`config.mk`:
```
export PLATFORM = ihp-sg13g2
export DESIGN_NAME = mux_serial_port
export DESIGN_NICKNAME = d
export VERILOG_FILES = /design/src/rtl/mux_serial_port.sv
export SDC_FILE = /design/constraint.sdc
export NUM_CORES = 1
export LEC_CHECK = 0
export BUFFER_PORTS_ARGS = -buffer_cell sg13g2_buf_4
export CAP_MARGIN = 10
export CELL_PAD_IN_SITES_DETAIL_PLACEMENT = 1
export CELL_PAD_IN_SITES_GLOBAL_PLACEMENT = 2
export CORE_UTILIZATION = 38
export DETAILED_ROUTE_END_ITERATION = 8
export MAX_ROUTING_LAYER = Metal4
export PLACE_DENSITY = 0.78
export REMOVE_ABC_BUFFERS = 1
export SLEW_MARGIN = 20
export SYNTH_ARGS = -nofsm -noshare
export SYNTH_HDL_FRONTEND = slang
export SYNTH_SLANG_ARGS = --single-unit
```
`constraint.sdc`:
```
create_clock -name clock -period 1.6 [get_ports clock]
set_clock_uncertainty 0.2 [all_clocks]
set_input_delay 0.08 -clock clock [delete_from_list [all_inputs] [get_ports clock]]
set_output_delay 0.08 -clock clock [all_outputs]
set_load 0.02 [all_outputs]
```
`src/rtl/mux_serial_port.sv`:
```
// -----------------------------------------------------------------------------
// mux_serial_port
//   Memory-mapped 8N1 serial port (MUX channel 0) for the CPU6 system bus.
//   A status register lives at BASE_ADDR and a data register at BASE_ADDR+1.
//   Writes to the data register queue bytes in a small TX FIFO that feeds an
//   8N1 transmitter. A single-byte-buffered receiver samples rxd through a
//   2-flop synchronizer and reports ready / overrun / framing-error flags.
//
// Ports:
//   clock       in   system clock, rising edge
//   reset       in   synchronous, active-high reset
//   address     in   [15:0] CPU address bus
//   write_en    in   CPU write strobe
//   read_en     in   CPU read-capture strobe
//   write_data  in   [7:0] CPU data-out bus
//   read_data   out  [7:0] combinational register read data (0 when no hit)
//   hit         out  address decodes to the status or data register
//   txd         out  serial transmit line, idles high
//   rxd         in   serial receive line, asynchronous to clock
//   irq         out  mirrors rx_ready
//
// Status register bits: 0 rx_ready, 1 tx_not_full, 2 overrun, 3 tx_idle,
// 4 frame_err, 7:5 zero. Writing 1 to bit 2 / bit 4 clears overrun /
// frame_err.
// -----------------------------------------------------------------------------
module mux_serial_port #(
    parameter logic [15:0] BASE_ADDR    = 16'hF200,
    parameter int          CLKS_PER_BIT = 16,
    parameter int          TX_DEPTH     = 4
) (
    input  logic        clock,
    input  logic        reset,
    input  logic [15:0] address,
    input  logic        write_en,
    input  logic        read_en,
    input  logic [7:0]  write_data,
    output logic [7:0]  read_data,
    output logic        hit,
    output logic        txd,
    input  logic        rxd,
    output logic        irq
);

    localparam logic [15:0] DATA_ADDR = BASE_ADDR + 16'd1;
    localparam logic [15:0] BIT_LAST  = 16'(CLKS_PER_BIT - 1);
    localparam logic [15:0] HALF_LAST = 16'(CLKS_PER_BIT / 2 - 1);
    localparam int          PTR_W     = $clog2(TX_DEPTH);
    localparam logic [PTR_W:0]   FULL_CNT = (PTR_W + 1)'(TX_DEPTH);
    localparam logic [PTR_W:0]   CNT_ONE  = (PTR_W + 1)'(1);
    localparam logic [PTR_W-1:0] PTR_ONE  = PTR_W'(1);

    typedef enum logic [1:0] {TX_IDLE, TX_START, TX_DATA, TX_STOP} tx_state_e;
    typedef enum logic [1:0] {RX_IDLE, RX_START, RX_DATA, RX_STOP} rx_state_e;

    // ------------------------------------------------------------------
    // Bus decode
    // ------------------------------------------------------------------
    logic sel_stat;
    logic sel_data;

    assign sel_stat = (address == BASE_ADDR);
    assign sel_data = (address == DATA_ADDR);
    assign hit      = sel_stat | sel_data;

    // ------------------------------------------------------------------
    // TX FIFO
    // ------------------------------------------------------------------
    logic [7:0]       fifo_mem [TX_DEPTH];
    logic [PTR_W-1:0] wr_ptr_q, rd_ptr_q;
    logic [PTR_W:0]   count_q;
    logic             fifo_empty;
    logic             fifo_full;
    logic             tx_push;
    logic             tx_pop;
    logic [7:0]       fifo_head;

    assign fifo_empty = (count_q == '0);
    assign fifo_full  = (count_q == FULL_CNT);
    assign fifo_head  = fifo_mem[rd_ptr_q];
    // Fullness is judged on the pre-edge count, so a write that lands while
    // full is dropped even if the transmitter pops on the same edge.
    assign tx_push    = write_en & sel_data & ~fifo_full;

    always_ff @(posedge clock) begin
        if (tx_push) begin
            fifo_mem[wr_ptr_q] <= write_data;
        end
    end

    always_ff @(posedge clock) begin
        if (reset) begin
            wr_ptr_q <= '0;
            rd_ptr_q <= '0;
            count_q  <= '0;
        end else begin
            if (tx_push) begin
                wr_ptr_q <= wr_ptr_q + PTR_ONE;
            end
            if (tx_pop) begin
                rd_ptr_q <= rd_ptr_q + PTR_ONE;
            end
            case ({tx_push, tx_pop})
                2'b10:   count_q <= count_q + CNT_ONE;
                2'b01:   count_q <= count_q - CNT_ONE;
                default: count_q <= count_q;
            endcase
        end
    end

    // ------------------------------------------------------------------
    // TX FSM
    // ------------------------------------------------------------------
    tx_state_e   tx_state_q, tx_state_d;
    logic [15:0] tx_cnt_q, tx_cnt_d;
    logic [2:0]  tx_bit_q, tx_bit_d;
    logic [7:0]  tx_shift_q, tx_shift_d;
    logic        txd_q, txd_d;

    always_ff @(posedge clock) begin
        if (reset) begin
            tx_state_q <= TX_IDLE;
            tx_cnt_q   <= '0;
            tx_bit_q   <= '0;
            tx_shift_q <= '0;
            txd_q      <= 1'b1;
        end else begin
            tx_state_q <= tx_state_d;
            tx_cnt_q   <= tx_cnt_d;
            tx_bit_q   <= tx_bit_d;
            tx_shift_q <= tx_shift_d;
            txd_q      <= txd_d;
        end
    end

    always_comb begin
        tx_state_d = tx_state_q;
        tx_cnt_d   = tx_cnt_q;
        tx_bit_d   = tx_bit_q;
        tx_shift_d = tx_shift_q;
        txd_d      = txd_q;
        tx_pop     = 1'b0;
        case (tx_state_q)
            TX_IDLE: begin
                if (!fifo_empty) begin
                    tx_pop     = 1'b1;
                    tx_shift_d = fifo_head;
                    txd_d      = 1'b0;
                    tx_cnt_d   = '0;
                    tx_state_d = TX_START;
                end
            end
            TX_START: begin
                if (tx_cnt_q == BIT_LAST) begin
                    tx_cnt_d   = '0;
                    tx_bit_d   = '0;
                    txd_d      = tx_shift_q[0];
                    tx_state_d = TX_DATA;
                end else begin
                    tx_cnt_d = tx_cnt_q + 16'd1;
                end
            end
            TX_DATA: begin
                if (tx_cnt_q == BIT_LAST) begin
                    tx_cnt_d = '0;
                    if (tx_bit_q == 3'd7) begin
                        txd_d      = 1'b1;
                        tx_state_d = TX_STOP;
                    end else begin
                        // Shifter bit 0 is always the bit currently on the line.
                        tx_bit_d   = tx_bit_q + 3'd1;
                        tx_shift_d = {1'b0, tx_shift_q[7:1]};
                        txd_d      = tx_shift_q[1];
                    end
                end else begin
                    tx_cnt_d = tx_cnt_q + 16'd1;
                end
            end
            TX_STOP: begin
                if (tx_cnt_q == BIT_LAST) begin
                    tx_cnt_d = '0;
                    // Chain straight into the next start bit when data is waiting.
                    if (!fifo_empty) begin
                        tx_pop     = 1'b1;
                        tx_shift_d = fifo_head;
                        txd_d      = 1'b0;
                        tx_state_d = TX_START;
                    end else begin
                        txd_d      = 1'b1;
                        tx_state_d = TX_IDLE;
                    end
                end else begin
                    tx_cnt_d = tx_cnt_q + 16'd1;
                end
            end
            default: begin
                txd_d      = 1'b1;
                tx_state_d = TX_IDLE;
            end
        endcase
    end

    assign txd = txd_q;

    // ------------------------------------------------------------------
    // RX synchronizer and FSM
    // ------------------------------------------------------------------
    logic        rx_meta_q;
    logic        rxs_q;
    rx_state_e   rx_state_q, rx_state_d;
    logic [15:0] rx_cnt_q, rx_cnt_d;
    logic [2:0]  rx_bit_q, rx_bit_d;
    logic [7:0]  rx_shift_q, rx_shift_d;
    logic        rx_done_ok;
    logic        rx_done_err;

    always_ff @(posedge clock) begin
        if (reset) begin
            rx_meta_q  <= 1'b1;
            rxs_q      <= 1'b1;
            rx_state_q <= RX_IDLE;
            rx_cnt_q   <= '0;
            rx_bit_q   <= '0;
            rx_shift_q <= '0;
        end else begin
            rx_meta_q  <= rxd;
            rxs_q      <= rx_meta_q;
            rx_state_q <= rx_state_d;
            rx_cnt_q   <= rx_cnt_d;
            rx_bit_q   <= rx_bit_d;
            rx_shift_q <= rx_shift_d;
        end
    end

    always_comb begin
        rx_state_d  = rx_state_q;
        rx_cnt_d    = rx_cnt_q;
        rx_bit_d    = rx_bit_q;
        rx_shift_d  = rx_shift_q;
        rx_done_ok  = 1'b0;
        rx_done_err = 1'b0;
        case (rx_state_q)
            RX_IDLE: begin
                if (!rxs_q) begin
                    rx_cnt_d   = '0;
                    rx_state_d = RX_START;
                end
            end
            RX_START: begin
                // Half a bit in: confirms the start bit and aligns later
                // samples to mid-bit.
                if (rx_cnt_q == HALF_LAST) begin
                    rx_cnt_d = '0;
                    if (rxs_q) begin
                        rx_state_d = RX_IDLE;
                    end else begin
                        rx_bit_d   = '0;
                        rx_state_d = RX_DATA;
                    end
                end else begin
                    rx_cnt_d = rx_cnt_q + 16'd1;
                end
            end
            RX_DATA: begin
                if (rx_cnt_q == BIT_LAST) begin
                    rx_cnt_d   = '0;
                    rx_shift_d = {rxs_q, rx_shift_q[7:1]};
                    if (rx_bit_q == 3'd7) begin
                        rx_state_d = RX_STOP;
                    end else begin
                        rx_bit_d = rx_bit_q + 3'd1;
                    end
                end else begin
                    rx_cnt_d = rx_cnt_q + 16'd1;
                end
            end
            RX_STOP: begin
                if (rx_cnt_q == BIT_LAST) begin
                    rx_cnt_d    = '0;
                    rx_state_d  = RX_IDLE;
                    rx_done_ok  = rxs_q;
                    rx_done_err = ~rxs_q;
                end else begin
                    rx_cnt_d = rx_cnt_q + 16'd1;
                end
            end
            default: begin
                rx_state_d = RX_IDLE;
            end
        endcase
    end

    // ------------------------------------------------------------------
    // RX flags and data buffer
    // ------------------------------------------------------------------
    logic [7:0] rx_data_q, rx_data_d;
    logic       rx_ready_q, rx_ready_d;
    logic       overrun_q, overrun_d;
    logic       frame_err_q, frame_err_d;
    logic       rd_clear;
    logic       stat_wr;

    assign rd_clear = read_en & sel_data;
    assign stat_wr  = write_en & sel_stat;

    // In every case a set event takes priority over a clear on the same edge.
    always_comb begin
        rx_data_d   = rx_data_q;
        rx_ready_d  = rx_ready_q;
        overrun_d   = overrun_q;
        frame_err_d = frame_err_q;
        if (rx_done_ok) begin
            rx_data_d  = rx_shift_q;
            rx_ready_d = 1'b1;
        end else if (rd_clear) begin
            rx_ready_d = 1'b0;
        end
        if (rx_done_ok && rx_ready_q && !rd_clear) begin
            overrun_d = 1'b1;
        end else if (stat_wr && write_data[2]) begin
            overrun_d = 1'b0;
        end
        if (rx_done_err) begin
            frame_err_d = 1'b1;
        end else if (stat_wr && write_data[4]) begin
            frame_err_d = 1'b0;
        end
    end

    always_ff @(posedge clock) begin
        if (reset) begin
            rx_data_q   <= '0;
            rx_ready_q  <= 1'b0;
            overrun_q   <= 1'b0;
            frame_err_q <= 1'b0;
        end else begin
            rx_data_q   <= rx_data_d;
            rx_ready_q  <= rx_ready_d;
            overrun_q   <= overrun_d;
            frame_err_q <= frame_err_d;
        end
    end

    // ------------------------------------------------------------------
    // Read mux
    // ------------------------------------------------------------------
    logic       tx_idle;
    logic [7:0] status;

    assign tx_idle = fifo_empty & (tx_state_q == TX_IDLE);
    assign status  = {3'b000, frame_err_q, tx_idle, overrun_q, ~fifo_full, rx_ready_q};

    always_comb begin
        read_data = 8'h00;
        if (sel_stat) begin
            read_data = status;
        end else if (sel_data) begin
            read_data = rx_data_q;
        end
    end

    assign irq = rx_ready_q;

endmodule
```
; ---- After elaboration in Yosys (flattened, before gate mapping)
; Memories as Yosys holds them, arrays and structs flattened. A register that Yosys moved wholly into a read port is not among the register bits.
; Index checks and enable logic that the tools add are counted.
; Widths: inputs -> output; s select.
[classes]
add_sub_neg = 8
n_eq_ne = 29
mux = 62
bitwise = 8
n_reduce_logical = 24
[op_table]
columns = op, n
row1 = $mux 16, 5
row2 = $mux 8, 6
row3 = $pmux 16 s3, 1
row4 = $add 16x1->16 const B, 2
row5 = $eq 16x16->1 const B, 2
row6 = $eq 16x4->1 const B, 2
row7 = $pmux 16 s2, 1
row8 = $mux 2, 13
row9 = $ne 2x2->1 const B, 13
row10 = $pmux 8 s3, 1
row11 = $mux 1, 21
row12 = $mux 3, 7
row13 = $pmux 3 s2, 3
row14 = $eq 16x3->1 const B, 1
row15 = $pmux 2 s4, 2
row16 = $reduce_and 5->1, 3
row17 = $reduce_and 4->1, 3
row18 = $reduce_bool 2->1, 6
row19 = $eq 2x2->1 const B, 5
row20 = $add 3x1->3 const B, 3
row21 = $eq 3x3->1 const B, 3
row22 = $eq 2x1->1 const B, 3
row23 = $and 1x1->1, 5
row24 = $add 2x1->2 const B, 2
row25 = 13 further kinds, 18
[totals]
ff_bits = 79
mem_bits_rw = 32
input_bits = 29
out_inout_bits = 11
elab_cells = 150
mem_count = 1
[memory_table]
columns = memory, depth, width, rd, rd_ports_with_merged_regs, write_ports, line
row1 = fifo_mem, 4, 8, 1, 1, 1, 68  ; logic [7:0] fifo_mem [TX_DEPTH];

; ---- Depth between registers and ports, before layout
; Gate-level depths: netlist of the first run.
[logic_depth]
word_depth = 6
depth_mapped = 10
mapped_depth_nobuf = 6

; ---- Worst setup path before layout of the first run
; OpenSTA, ideal clock, no wires.
[synth_timing]
path_kind = register -> register
startpoint = reg tx_cnt_q[0]
endpoint = reg tx_cnt_q[15]
setup_time_ps = 119
arrival_ps = 1258
t_required_ps = 1281
slack_ps = 24
path_stages_with_launch = 9
n_path_buf = 2
synth_period_minus_slack_ps = 1576
cell_sequence = dfrbpq_1 buf_8 nand4_1 nor4_2 and4_1 buf_8 nand4_1 mux2_1 nor2_2
[synth_between]
elab_chain_cells = 3
word_cells_on_any_way = 4
classes_between = add/sub (1) / eq/ne (1) / mux (2)
[synth_rtl]
columns = element, line
row1 = "start, declared", 114  ; logic [15:0] tx_cnt_q, tx_cnt_d;
row2 = "start signal, assigned", 128  ; tx_cnt_q <= tx_cnt_d;
row3 = $add 16x1->16 or $eq 16x4->1 (tied branches), --
row4 = $mux 16 (*), "153, 163, 179"
row5 = $pmux 16 s2 (*), 142  ; case (tx_state_q)
; Every way passes the cells marked *; elsewhere a longest branch is shown, timed or not.
; A chain may end at the register's enable or synchronous reset.

; ---- Worst setup path after layout of the first run
[layout_timing]
startpoint = reg tx_cnt_q[1]
endpoint = reg tx_shift_q[7]
[layout_between]
elab_chain_cells = 3
word_cells_on_any_way = 4
classes_between = eq/ne (3) / reduce/logical (1)
[layout_rtl]
columns = element, line
row1 = $eq 16x4->1 (*), "163, 179"
row2 = $ne 2x2->1 (no source line), --
row3 = $reduce_and 4->1 (no source line) (*), --
row4 = "end signal, assigned", 130  ; tx_shift_q <= tx_shift_d;
row5 = "end, declared", 116  ; logic [7:0] tx_shift_q, tx_shift_d;
; Marked as above.

==> impl_metrics.ini, run 1 <==
[logic_synthesis]
synth_top_area_share_pct = 51.7
synth_cell_types = 35
seq_area_frac_synth_pct = 51.7
netlist_instances = 609
synthTopCellsByArea = dfrbpq_1 (52%), mux2_1 (8.0%), a21oi_1 (5.3%)
synth-seq-cells = 113
ys_warn_count = 1
synth.largest_area_cell = dfrbpq_1
synth_area_um2 = 10700
syn_avg_cell_area_um2 = 17.6
synth_top_flop_cell = dfrbpq_1

[pwr]
vdd_drop_max_v = 0.0115
pwr_density_cell_nw_per_um2 = 668
p_leak_nw = 846

[final_layout]
final_common_cell = tiehi
antennaDiodeCount = 0
layout-drive-gt1-share_pct = 15.8
layout.nets = 913
multiInputGateArea_um2 = 4720
instances_no_fill = 897
design_area_um2 = 14500
final_cell_mix = tiehi (113), dfrbpq_1 (106), buf_1 (76)
fillers = 1831
area_growth_pct = 35.5
ff_latch_area_um2 = 5550

[clock_network]
numCtsBuffers = 49
clockBufferDepth = 3
cts_root_buffer = buf_8
htreeDepth = 5
clk_latency_ps = 360
path_clk_slew_ps = 20
cts_sinks = 113
cts_tree = built

[die]
die_w_um = 203
row_count = 44
die_h_um = 203
ios = 40
nWellTaps = 0
core_um2 = 27900
dieArea_um2 = 41100
start_util_pct = 38.4

[drt]
drt_iter0_drc = 243
drtAntennaViolNets = 0
wl_metal2_mm = 12.6
drt-total-wl_mm = 21.4
drc = 0
dr_wl_metal4_um = 208
routedWlPerCell_um = 23.8
wl_metal3_mm = 8.59
vias = 4952
vias_per_cell = 5.52
first_pass_iters = 4

[min_path]
hp-class = in -> reg
min_from = address[14]
whs_endpoint = wr_ptr_q[1]$_SDFFE_PP0P_
whs_path_depth = 6

[placement]
place_ws_ps = -84.0
dp.cells = 792
place_congestion = 0.601
dpl_cell_area_um2 = 12300
hpwl_mm = 15.1
port_buffers = 39

[job]
maxCapViolCount = 0

[setup_path]
reg2reg_depth = 8
cp.arrival_ps = 1580
end_kind = flop
crit_fanout = 8
rrSetupSlack_ps = 50
r2r_end = tx_shift_q[7]$_SDFFE_PP0P_
timing_worst_setup_path_type = reg -> reg
crit_path_start_kind = flop
cp.required_ps = 1630
reg2reg_from = tx_cnt_q[1]$_SDFFE_PP0P_

[status]
status = complete, but fails checks
violations = fanout limit

[timing]
setup_ws_ps = 47.7
grt_setup_unrepaired = true
tightest_slew_ps = 276
setup_viol_count_final = 0
drv_fanout = 1
max_freq_mhz = 644
maxSlewHeadroom_pct = 89.0
period_share_pct = 97.0
final_hold_viol_count = 0
slew_viol_final = 0
period_needed_ps = 1550

[global_routing]
track_usage_pct = 9.68
grt_first_pass_wirelength_mm = 34.1
antenna_found_initial = 0
grt_max_degree = 17
grt_pass1_vias = 5301
globalRouteOverflowTotal = 0
[synth_stat cells, types with 9 or more instances]
| cell | count |
|---|---|
| buf_1 | 24 |
| nor3_1 | 18 |
| nor2_1 | 64 |
| nand2_1 | 58 |
| dfrbpq_1 | 113 |
| nand2b_1 | 23 |
| or2_1 | 9 |
| nand3_1 | 18 |
| inv_1 | 17 |
| and2_1 | 14 |
| nor4_1 | 10 |
| o21ai_1 | 25 |
| a21oi_1 | 62 |
| mux2_1 | 47 |
| nand4_1 | 9 |
| nor2b_1 | 15 |
| buf_2 | 14 |
[logic make-up (layout without fill, tap and decap cells)]
logic type / Yosys count / count (layout) / share of synthesized area (%)
buffers and inverters: 62 / 238 / 4.97
multiplexers: 56 / 56 / 11.0
AO/OA/AOI/OAI: 105 / 105 / 9.44
flip-flops: 113 / 113 / 51.7
AND/OR/NAND/NOR: 264 / 264 / 21.7
other: 1 / 113 / 0.0678
XOR/XNOR: 8 / 8 / 1.08
[critical path: stages, from the launching register on]
cell	delay [ps]
dfrbpq_2	190
and4_1	180
nand4_1	120
buf_4	120
a21o_1	120
a21o_2	180
buf_8	90
nand3b_1	100
a21oi_1	110
[area by class of cell]
class | count | area share (%)
clock inverter | 15 | 0.563
multi-input combinational | 433 | 32.6
inverter | 17 | 0.638
timing repair buffer | 157 | 11.9
tie | 113 | 5.66
sequential | 113 | 38.3
clock buffer | 49 | 10.4
[report_power, final]
part | internal, W | switching, W | total (W)
sequential | 0.00408 | 0.0000926 | 0.00418
combinational | 0.000715 | 0.000624 | 0.00134
clock | 0.00299 | 0.00119 | 0.00417
[repair_timing]
item	CTS	global route
gates resized for setup	7	29
setup buffers	11	17
pin swaps	6	13
hold buffers	14	0
hold endpoints to repair	69	0
setup endpoints to repair	29	68
[layer usage]
layer | track usage (%) | part of all wire [%]
Metal5 | - | 0
Metal4 | 0.0649 | 0.97
Metal3 | 10.3 | 40
Metal2 | 18.5 | 59
[state kept, by name (all words and copies together), names as in the netlist, 2 cells and up, named ones only]
name	count
tx_shift_q	8
count_q	3
fifo_mem	32
rx_data_q	8
tx_bit_q	3
rx_state_q	2
rx_bit_q	3
tx_cnt_q	16
wr_ptr_q	2
rx_shift_q	8
rx_cnt_q	16
tx_state_q	2
rd_ptr_q	2
[worst max-delay path by stage]
| stage | start | to | slack (ps) |
|---|---|---|---|
| floorplan | tx_state_q[1]$_SDFFE_PP0P_ | count_q[2]$_SDFFE_PP0P_ | -120 |
| global placement | tx_cnt_q[2]$_SDFFE_PP0P_ | tx_cnt_q[15]$_SDFFE_PP0P_ | -90 |
| detailed placement | tx_cnt_q[1]$_SDFFE_PP0P_ | tx_cnt_q[15]$_SDFFE_PP0P_ | -80 |
| CTS | tx_cnt_q[3]$_SDFFE_PP0P_ | tx_shift_q[7]$_SDFFE_PP0P_ | 5 |
| global route | tx_cnt_q[1]$_SDFFE_PP0P_ | tx_shift_q[7]$_SDFFE_PP0P_ | -20 |
| finish | tx_cnt_q[1]$_SDFFE_PP0P_ | tx_shift_q[7]$_SDFFE_PP0P_ | 50 |
[per-stage QoR]
stage | utilization (%) | hold WS, ps | power (W) | setup TNS [ps]
final | 52.0 | 37.4 | 0.00969 | 0
after global routing | 52.0 | 56.6 | 0.0100 | -30.6
after CTS | 51.1 | 18.5 | 0.00956 | 0
after detailed placement | 44.1 | 60.1 | 0.00527 | -621
after global placement | 44.1 | 60.8 | 0.00523 | -119
after floorplan | - | -67.3 | 0.00490 | -1250
No activity file was read; power rests on OpenSTA's default activity.
==> run 2: changes to the inputs <==
--- a/config.mk
+++ b/config.mk
@@ -9,12 +9,13 @@
 export CAP_MARGIN = 10
 export CELL_PAD_IN_SITES_DETAIL_PLACEMENT = 1
 export CELL_PAD_IN_SITES_GLOBAL_PLACEMENT = 2
+export CORE_ASPECT_RATIO = 0.9
 export CORE_UTILIZATION = 38
 export DETAILED_ROUTE_END_ITERATION = 8
 export MAX_ROUTING_LAYER = Metal4
 export PLACE_DENSITY = 0.78
 export REMOVE_ABC_BUFFERS = 1
-export SLEW_MARGIN = 20
+export SLEW_MARGIN = 25
 export SYNTH_ARGS = -nofsm -noshare
 export SYNTH_HDL_FRONTEND = slang
 export SYNTH_SLANG_ARGS = --single-unit
==> run 2 against run 1 <==
  * The run still ends with fanout limit unresolved
  * Via count decreased by 2.0%
  * Sequential share of layout area shrank 0.19 points
  * Flip-flop and latch count unchanged
  * First-iteration DRC count fell by 47%
==> impl_metrics.ini, run 2 (synthesis results as in run 1) <==
[status]
status = complete, but fails checks
violations = fanout limit

[final_layout]
reg.largest.list = fifo_mem x32, rx_cnt_q x16, tx_cnt_q x16
layout.nets = 910
antennaDiodeCount = 0
largest_reg_flops = 32
design_area_um2 = 14600
instances_no_fill = 894
final_cell_mix = tiehi (113), dfrbpq_1 (105), buf_1 (76)
layout-drive-gt1-share_pct = 17.6
final_common_cell = tiehi
top_register = fifo_mem
area_growth_pct = 36.2

[pwr]
p_leak_nw = 814
p_int_w = 0.00782
power_w = 0.00977
power_frac_seq_pct = 42.9
pwr_density_cell_nw_per_um2 = 670
p_sw_share_pct = 19.9
combPwrFrac_pct = 14.3
power.clock.fraction_pct = 42.8
vdd_drop_max_v = 0.00724
p_sw_w = 0.00195

[drt]
drc = 0
drt-total-wl_mm = 21.0
routedWlPerCell_um = 23.5
drt_iter0_drc = 130
vias = 4853
vias_per_cell = 5.43
first_pass_iters = 4
drtAntennaViolNets = 0

[timing]
whs_ps = 15.2
period_share_pct = 98.2
max_freq_mhz = 636
grt_setup_unrepaired = true
setup_viol_count_final = 0
maxSlewHeadroom_pct = 88.7
setup_tns_ps = 0
final_hold_viol_count = 0
slew_viol_final = 0
period_needed_ps = 1570
drv_fanout = 1
tightest_slew_ps = 284

[clock_network]
cts_root_buffer = buf_8
cts_sinks = 113
htreeDepth = 5
clockBufferDepth = 3
numCtsBuffers = 49
cts_tree = built
clk_latency_ps = 370
path_clk_slew_ps = 20

[placement]
hpwl_mm = 15.0
dp.cells = 802
place_congestion = 0.582
port_buffers = 39
dpl_cell_area_um2 = 12400

[setup_path]
end_kind = flop
crit_path_start_kind = flop
crit_fanout = 6
cp.required_ps = 1650
cp.arrival_ps = 1620
timing_worst_setup_path_type = reg -> reg

[die]
core_um2 = 27400
start_util_pct = 39.1
die_w_um = 212
nWellTaps = 0
die_h_um = 194
ios = 40
dieArea_um2 = 41200
row_count = 41

[global_routing]
grt_max_degree = 17
grt_pass1_vias = 5349
antenna_found_initial = 0
globalRouteOverflowTotal = 0
track_usage_pct = 9.82
grt_first_pass_wirelength_mm = 34.0

[min_path]
hp-class = in -> reg

[job]
maxCapViolCount = 0
[run 2: cell types whose count changed in the layout (fill, tap and decap cells not counted), moves of 3 or more]
cell | previous run | this run
buf_4 | 47 | 41
buf_8 | 39 | 42
nor2_1 | 64 | 55
nor2_2 | 1 | 10
nor2b_1 | 14 | 11
nor2b_2 | 1 | 4
nor3_1 | 16 | 10
nor3_2 | 3 | 9
[run 2: power by group through the flow]
stage               Clock (W)  Sequential (W)  Combinational [W]
CTS                   0.00423         0.00419            0.00118
global route          0.00440         0.00421            0.00153
finish                0.00418         0.00419            0.00140
floorplan                   0         0.00421           0.000689
detailed placement          0         0.00421            0.00109
global placement            0         0.00420            0.00105
[run 2: repair_timing]
item | CTS | global route
pin swaps | 4 | 22
endpoints found under the setup margin | 13 | 40
gates resized for setup | 17 | 34
hold buffers | 15 | 0
setup buffers | 5 | 8
endpoints found under the hold margin | 79 | 0
[run 2: metrics by stage]
stage	utilization (%)	setup slack (ps)
6_report	53.2	28.7
5_1_grt	53.2	-67.1
4_1_cts	52.3	0.134
3_5_place_dp	45.2	-88.2
3_3_place_gp	45.2	-8.24
2_1_floorplan	-	-120
[run 2: path summary, 6_finish.rpt]
check | startpoint | to | slack [ps] | cells past startpoint
max | tx_cnt_q[2]$_SDFFE_PP0P_ | count_q[2]$_SDFFE_PP0P_ | 30 | 8
min reg2reg | rx_meta_q$_SDFF_PP1_ | rxs_q$_SDFF_PP1_ | 80 | 1
max reg2reg | tx_cnt_q[2]$_SDFFE_PP0P_ | count_q[2]$_SDFFE_PP0P_ | 30 | 8
min | address[1] | irq$_SDFFE_PP0P_ | 20 | 6
[run 2: critical path: stages, from the launching register on]
cell	delay [ps]
dfrbpq_1	210
and4_1	190
nand4_1	170
buf_1	120
o21ai_1	100
buf_2	130
and2_1	100
a22oi_1	80
mux2_1	150
[run 2: area by class of cell]
| type | count | area, um2 |
|---|---|---|
| fill | 1786 | 12800 |
| sequential | 113 | 5550 |
| multi-input combinational | 433 | 4810 |
| timing repair buffer | 154 | 1720 |
| clock buffer | 49 | 1500 |
| tie | 113 | 820 |
| inverter | 17 | 92.5 |
| clock inverter | 15 | 81.6 |
[run 2: metal layers]
layer / global-route usage (%) / vias up / routed length (um)
Metal5: - / - / 0
Metal3: 10.2 / 28 / 8190
Metal2: 19.2 / 2175 / 12700
Metal4: 0 / 0 / 139
Metal1: - / 2650 / -
==> run 3: changes to the inputs <==
--- a/config.mk
+++ b/config.mk
@@ -12,8 +12,9 @@
 export CORE_ASPECT_RATIO = 0.9
 export CORE_UTILIZATION = 38
 export DETAILED_ROUTE_END_ITERATION = 8
+export HOLD_SLACK_MARGIN = 0.08
 export MAX_ROUTING_LAYER = Metal4
-export PLACE_DENSITY = 0.78
+export PLACE_DENSITY = 0.76
 export REMOVE_ABC_BUFFERS = 1
 export SLEW_MARGIN = 25
 export SYNTH_ARGS = -nofsm -noshare
==> constraint.sdc (replaced) <==
create_clock -name clock -period 1.6 [get_ports clock]
set_clock_uncertainty 0.2 [all_clocks]
set_input_delay 0.16 -clock clock [delete_from_list [all_inputs] [get_ports clock]]
set_output_delay 0.16 -clock clock [all_outputs]
set_load 0.02 [all_outputs]
==> run 3 against run 2 <==
  * Die area unchanged
  * Final cell count increased by 0.67%
  * Flip-flop and latch count unchanged
  * Worst setup slack improved by 24 ps
  * Critical path depth decreased by 1
  * First-iteration DRC count increased by 22%
  * Maximum frequency increased by 1.5%
  * Total power decreased by 2.0%
  * Highest routed layer unchanged
  * Register-to-register slack improved by 30 ps
  * Global-route usage decreased by 0.43 points
  * The flow still finishes with violations (fanout limit)
==> impl_metrics.ini, run 3 (synthesis results as in run 1) <==
[final_layout]
final_common_cell = tiehi
reg.largest.list = fifo_mem x32, rx_cnt_q x16, tx_cnt_q x16
area_growth_pct = 35.7
instances_no_fill = 900
largest_reg_flops = 32
layout.nets = 916
layout-drive-gt1-share_pct = 15.0
antennaDiodeCount = 0
utilization_pct = 53.1
final_cell_mix = tiehi (113), dfrbpq_1 (109), buf_1 (88)
top_register = fifo_mem

[drt]
dr_wl_metal4_um = 120
wl_metal2_mm = 11.9
drtAntennaViolNets = 0
drc = 0
vias = 4882
routedWlPerCell_um = 22.8
drt-total-wl_mm = 20.5
drt_iter0_drc = 159
wl_metal3_mm = 8.46
vias_per_cell = 5.42
first_pass_iters = 4

[min_path]
whs_endpoint = rxs_q$_SDFF_PP1_
hp-class = reg -> reg
whs_path_depth = 1
min_from = rx_meta_q$_SDFF_PP1_

[setup_path]
timing_worst_setup_path_type = reg -> out
crit_fanout = 5
cp.required_ps = 1240
crit_path_start = count_q[1]$_SDFFE_PP0P_
crit_top_cell = nor2_2
cpMaxStageDelayCell = dfrbpq_2
cp.arrival_ps = 1190
r2r_end = tx_cnt_q[12]$_SDFFE_PP0P_
reg2reg_from = tx_cnt_q[6]$_SDFFE_PP0P_
crit_path_start_kind = flop
rrSetupSlack_ps = 60
reg2reg_depth = 8
cp_slowest_stage_delay_ps = 200
end_kind = primary output
cp_cell_sequence = or3_1 > nand2b_1 > buf_4 > nor2_2 > a21oi_2 > nor2_2 > buf_8

[status]
status = complete, but fails checks
violations = fanout limit

[timing]
setup_tns_ps = 0
tightest_slew_ps = 290
period_share_pct = 96.7
grt_setup_unrepaired = true
slew_viol_final = 0
final_hold_viol_count = 0
max_freq_mhz = 646
whs_ps = 86.0
drv_fanout = 1
setup_ws_ps = 52.3
setup_viol_count_final = 0
maxSlewHeadroom_pct = 88.4
period_needed_ps = 1550

[global_routing]
grt_first_pass_wirelength_mm = 32.7
grtUsagemetal4_pct = 0
grt_busiest_layer = Metal2
grt_pass1_vias = 5278
grtUsagemetal2_pct = 17.4
globalRouteOverflowTotal = 0
grt_max_degree = 17
grtUsagemetal3_pct = 10.5
antenna_found_initial = 0
track_usage_pct = 9.39

[clock_network]
cts_root_buffer = buf_8
cts_sinks = 113
htreeDepth = 5
clk_latency_ps = 370
clockBufferDepth = 3
numCtsBuffers = 49
cts_tree = built
path_clk_slew_ps = 20

[placement]
place_ws_ps = 3.22
port_buffers = 39
hpwl_mm = 14.7
place_congestion = 0.594
dp.cells = 805

[job]
maxCapViolCount = 0

[pwr]
vdd_drop_max_v = 0.00913
p_leak_nw = 818
pwr_density_cell_nw_per_um2 = 659

[die]
nWellTaps = 0
ios = 40
die_w_um = 212
die_h_um = 194
core_um2 = 27400
start_util_pct = 39.1
dieArea_um2 = 41200
row_count = 41
## run 3: cell types whose count changed in the layout (fill, tap and decap cells not counted), moves of 3 or more
cell / previous run / this run
buf_1: 76 / 88
buf_2: 13 / 6
buf_4: 41 / 46
buf_8: 42 / 39
dfrbpq_1: 105 / 109
dfrbpq_2: 8 / 4
nor2_1: 55 / 60
nor2_2: 10 / 5
nor2b_1: 11 / 15
nor2b_2: 4 / 0
nor3_1: 10 / 14
nor3_2: 9 / 5
## run 3: final cells by class
type	instances	area [um2]
clock inverters	15	81.6
repair buffers	160	1730
clock buffers	49	1500
flip-flops and latches	113	5540
inverters	17	92.5
multi-input cells	433	4750
tie cells	113	820
fillers	1793	12900
## run 3: worst max path at each step
stage,endpoint,slack (ps)
after global placement,count_q[2]$_SDFFE_PP0P_,6
after floorplan,fifo_mem[0][0]$_DFFE_PP_,-180
final,read_data[3],50
after detailed placement,fifo_mem[1][1]$_DFFE_PP_,3
after global routing,read_data[3],-50
after CTS,tx_shift_q[5]$_SDFFE_PP0P_,1
## run 3: timing repair
action,in CTS,in global routing
setup buffers,5,12
hold endpoints to repair,66,0
resized for setup,9,17
endpoints found under the setup margin,3,33
pin swaps,3,11
hold buffers,14,0
## run 3: worst max-delay path: cells and delay by family (launching register included)
family / cells / cell delay [ps]
buf+inv: 2 / 180
simple gates: 4 / 410
compound gates: 1 / 40
flops: 1 / 200
## run 3: routing by layer
metal	up-vias	part of all wire [%]
Metal1	2676	-
Metal2	2178	58
Metal3	28	41
Metal4	0	0.59
Metal5	-	0
## run 3: power breakdown
part           total (W)  internal [W]  switching (W)
combinational    0.00123      0.000623       0.000608
clock            0.00416       0.00298        0.00117
sequential       0.00418       0.00408      0.0000940
## run 3: stage by stage
| stage | total power (W) | area, um2 |
|---|---|---|
| floorplan | 0.00490 | 11100 |
| global placement | 0.00525 | 12400 |
| detailed placement | 0.00528 | 12400 |
| CTS | 0.00957 | 14300 |
| global route | 0.00993 | 14500 |
| finish | 0.00957 | 14500 |
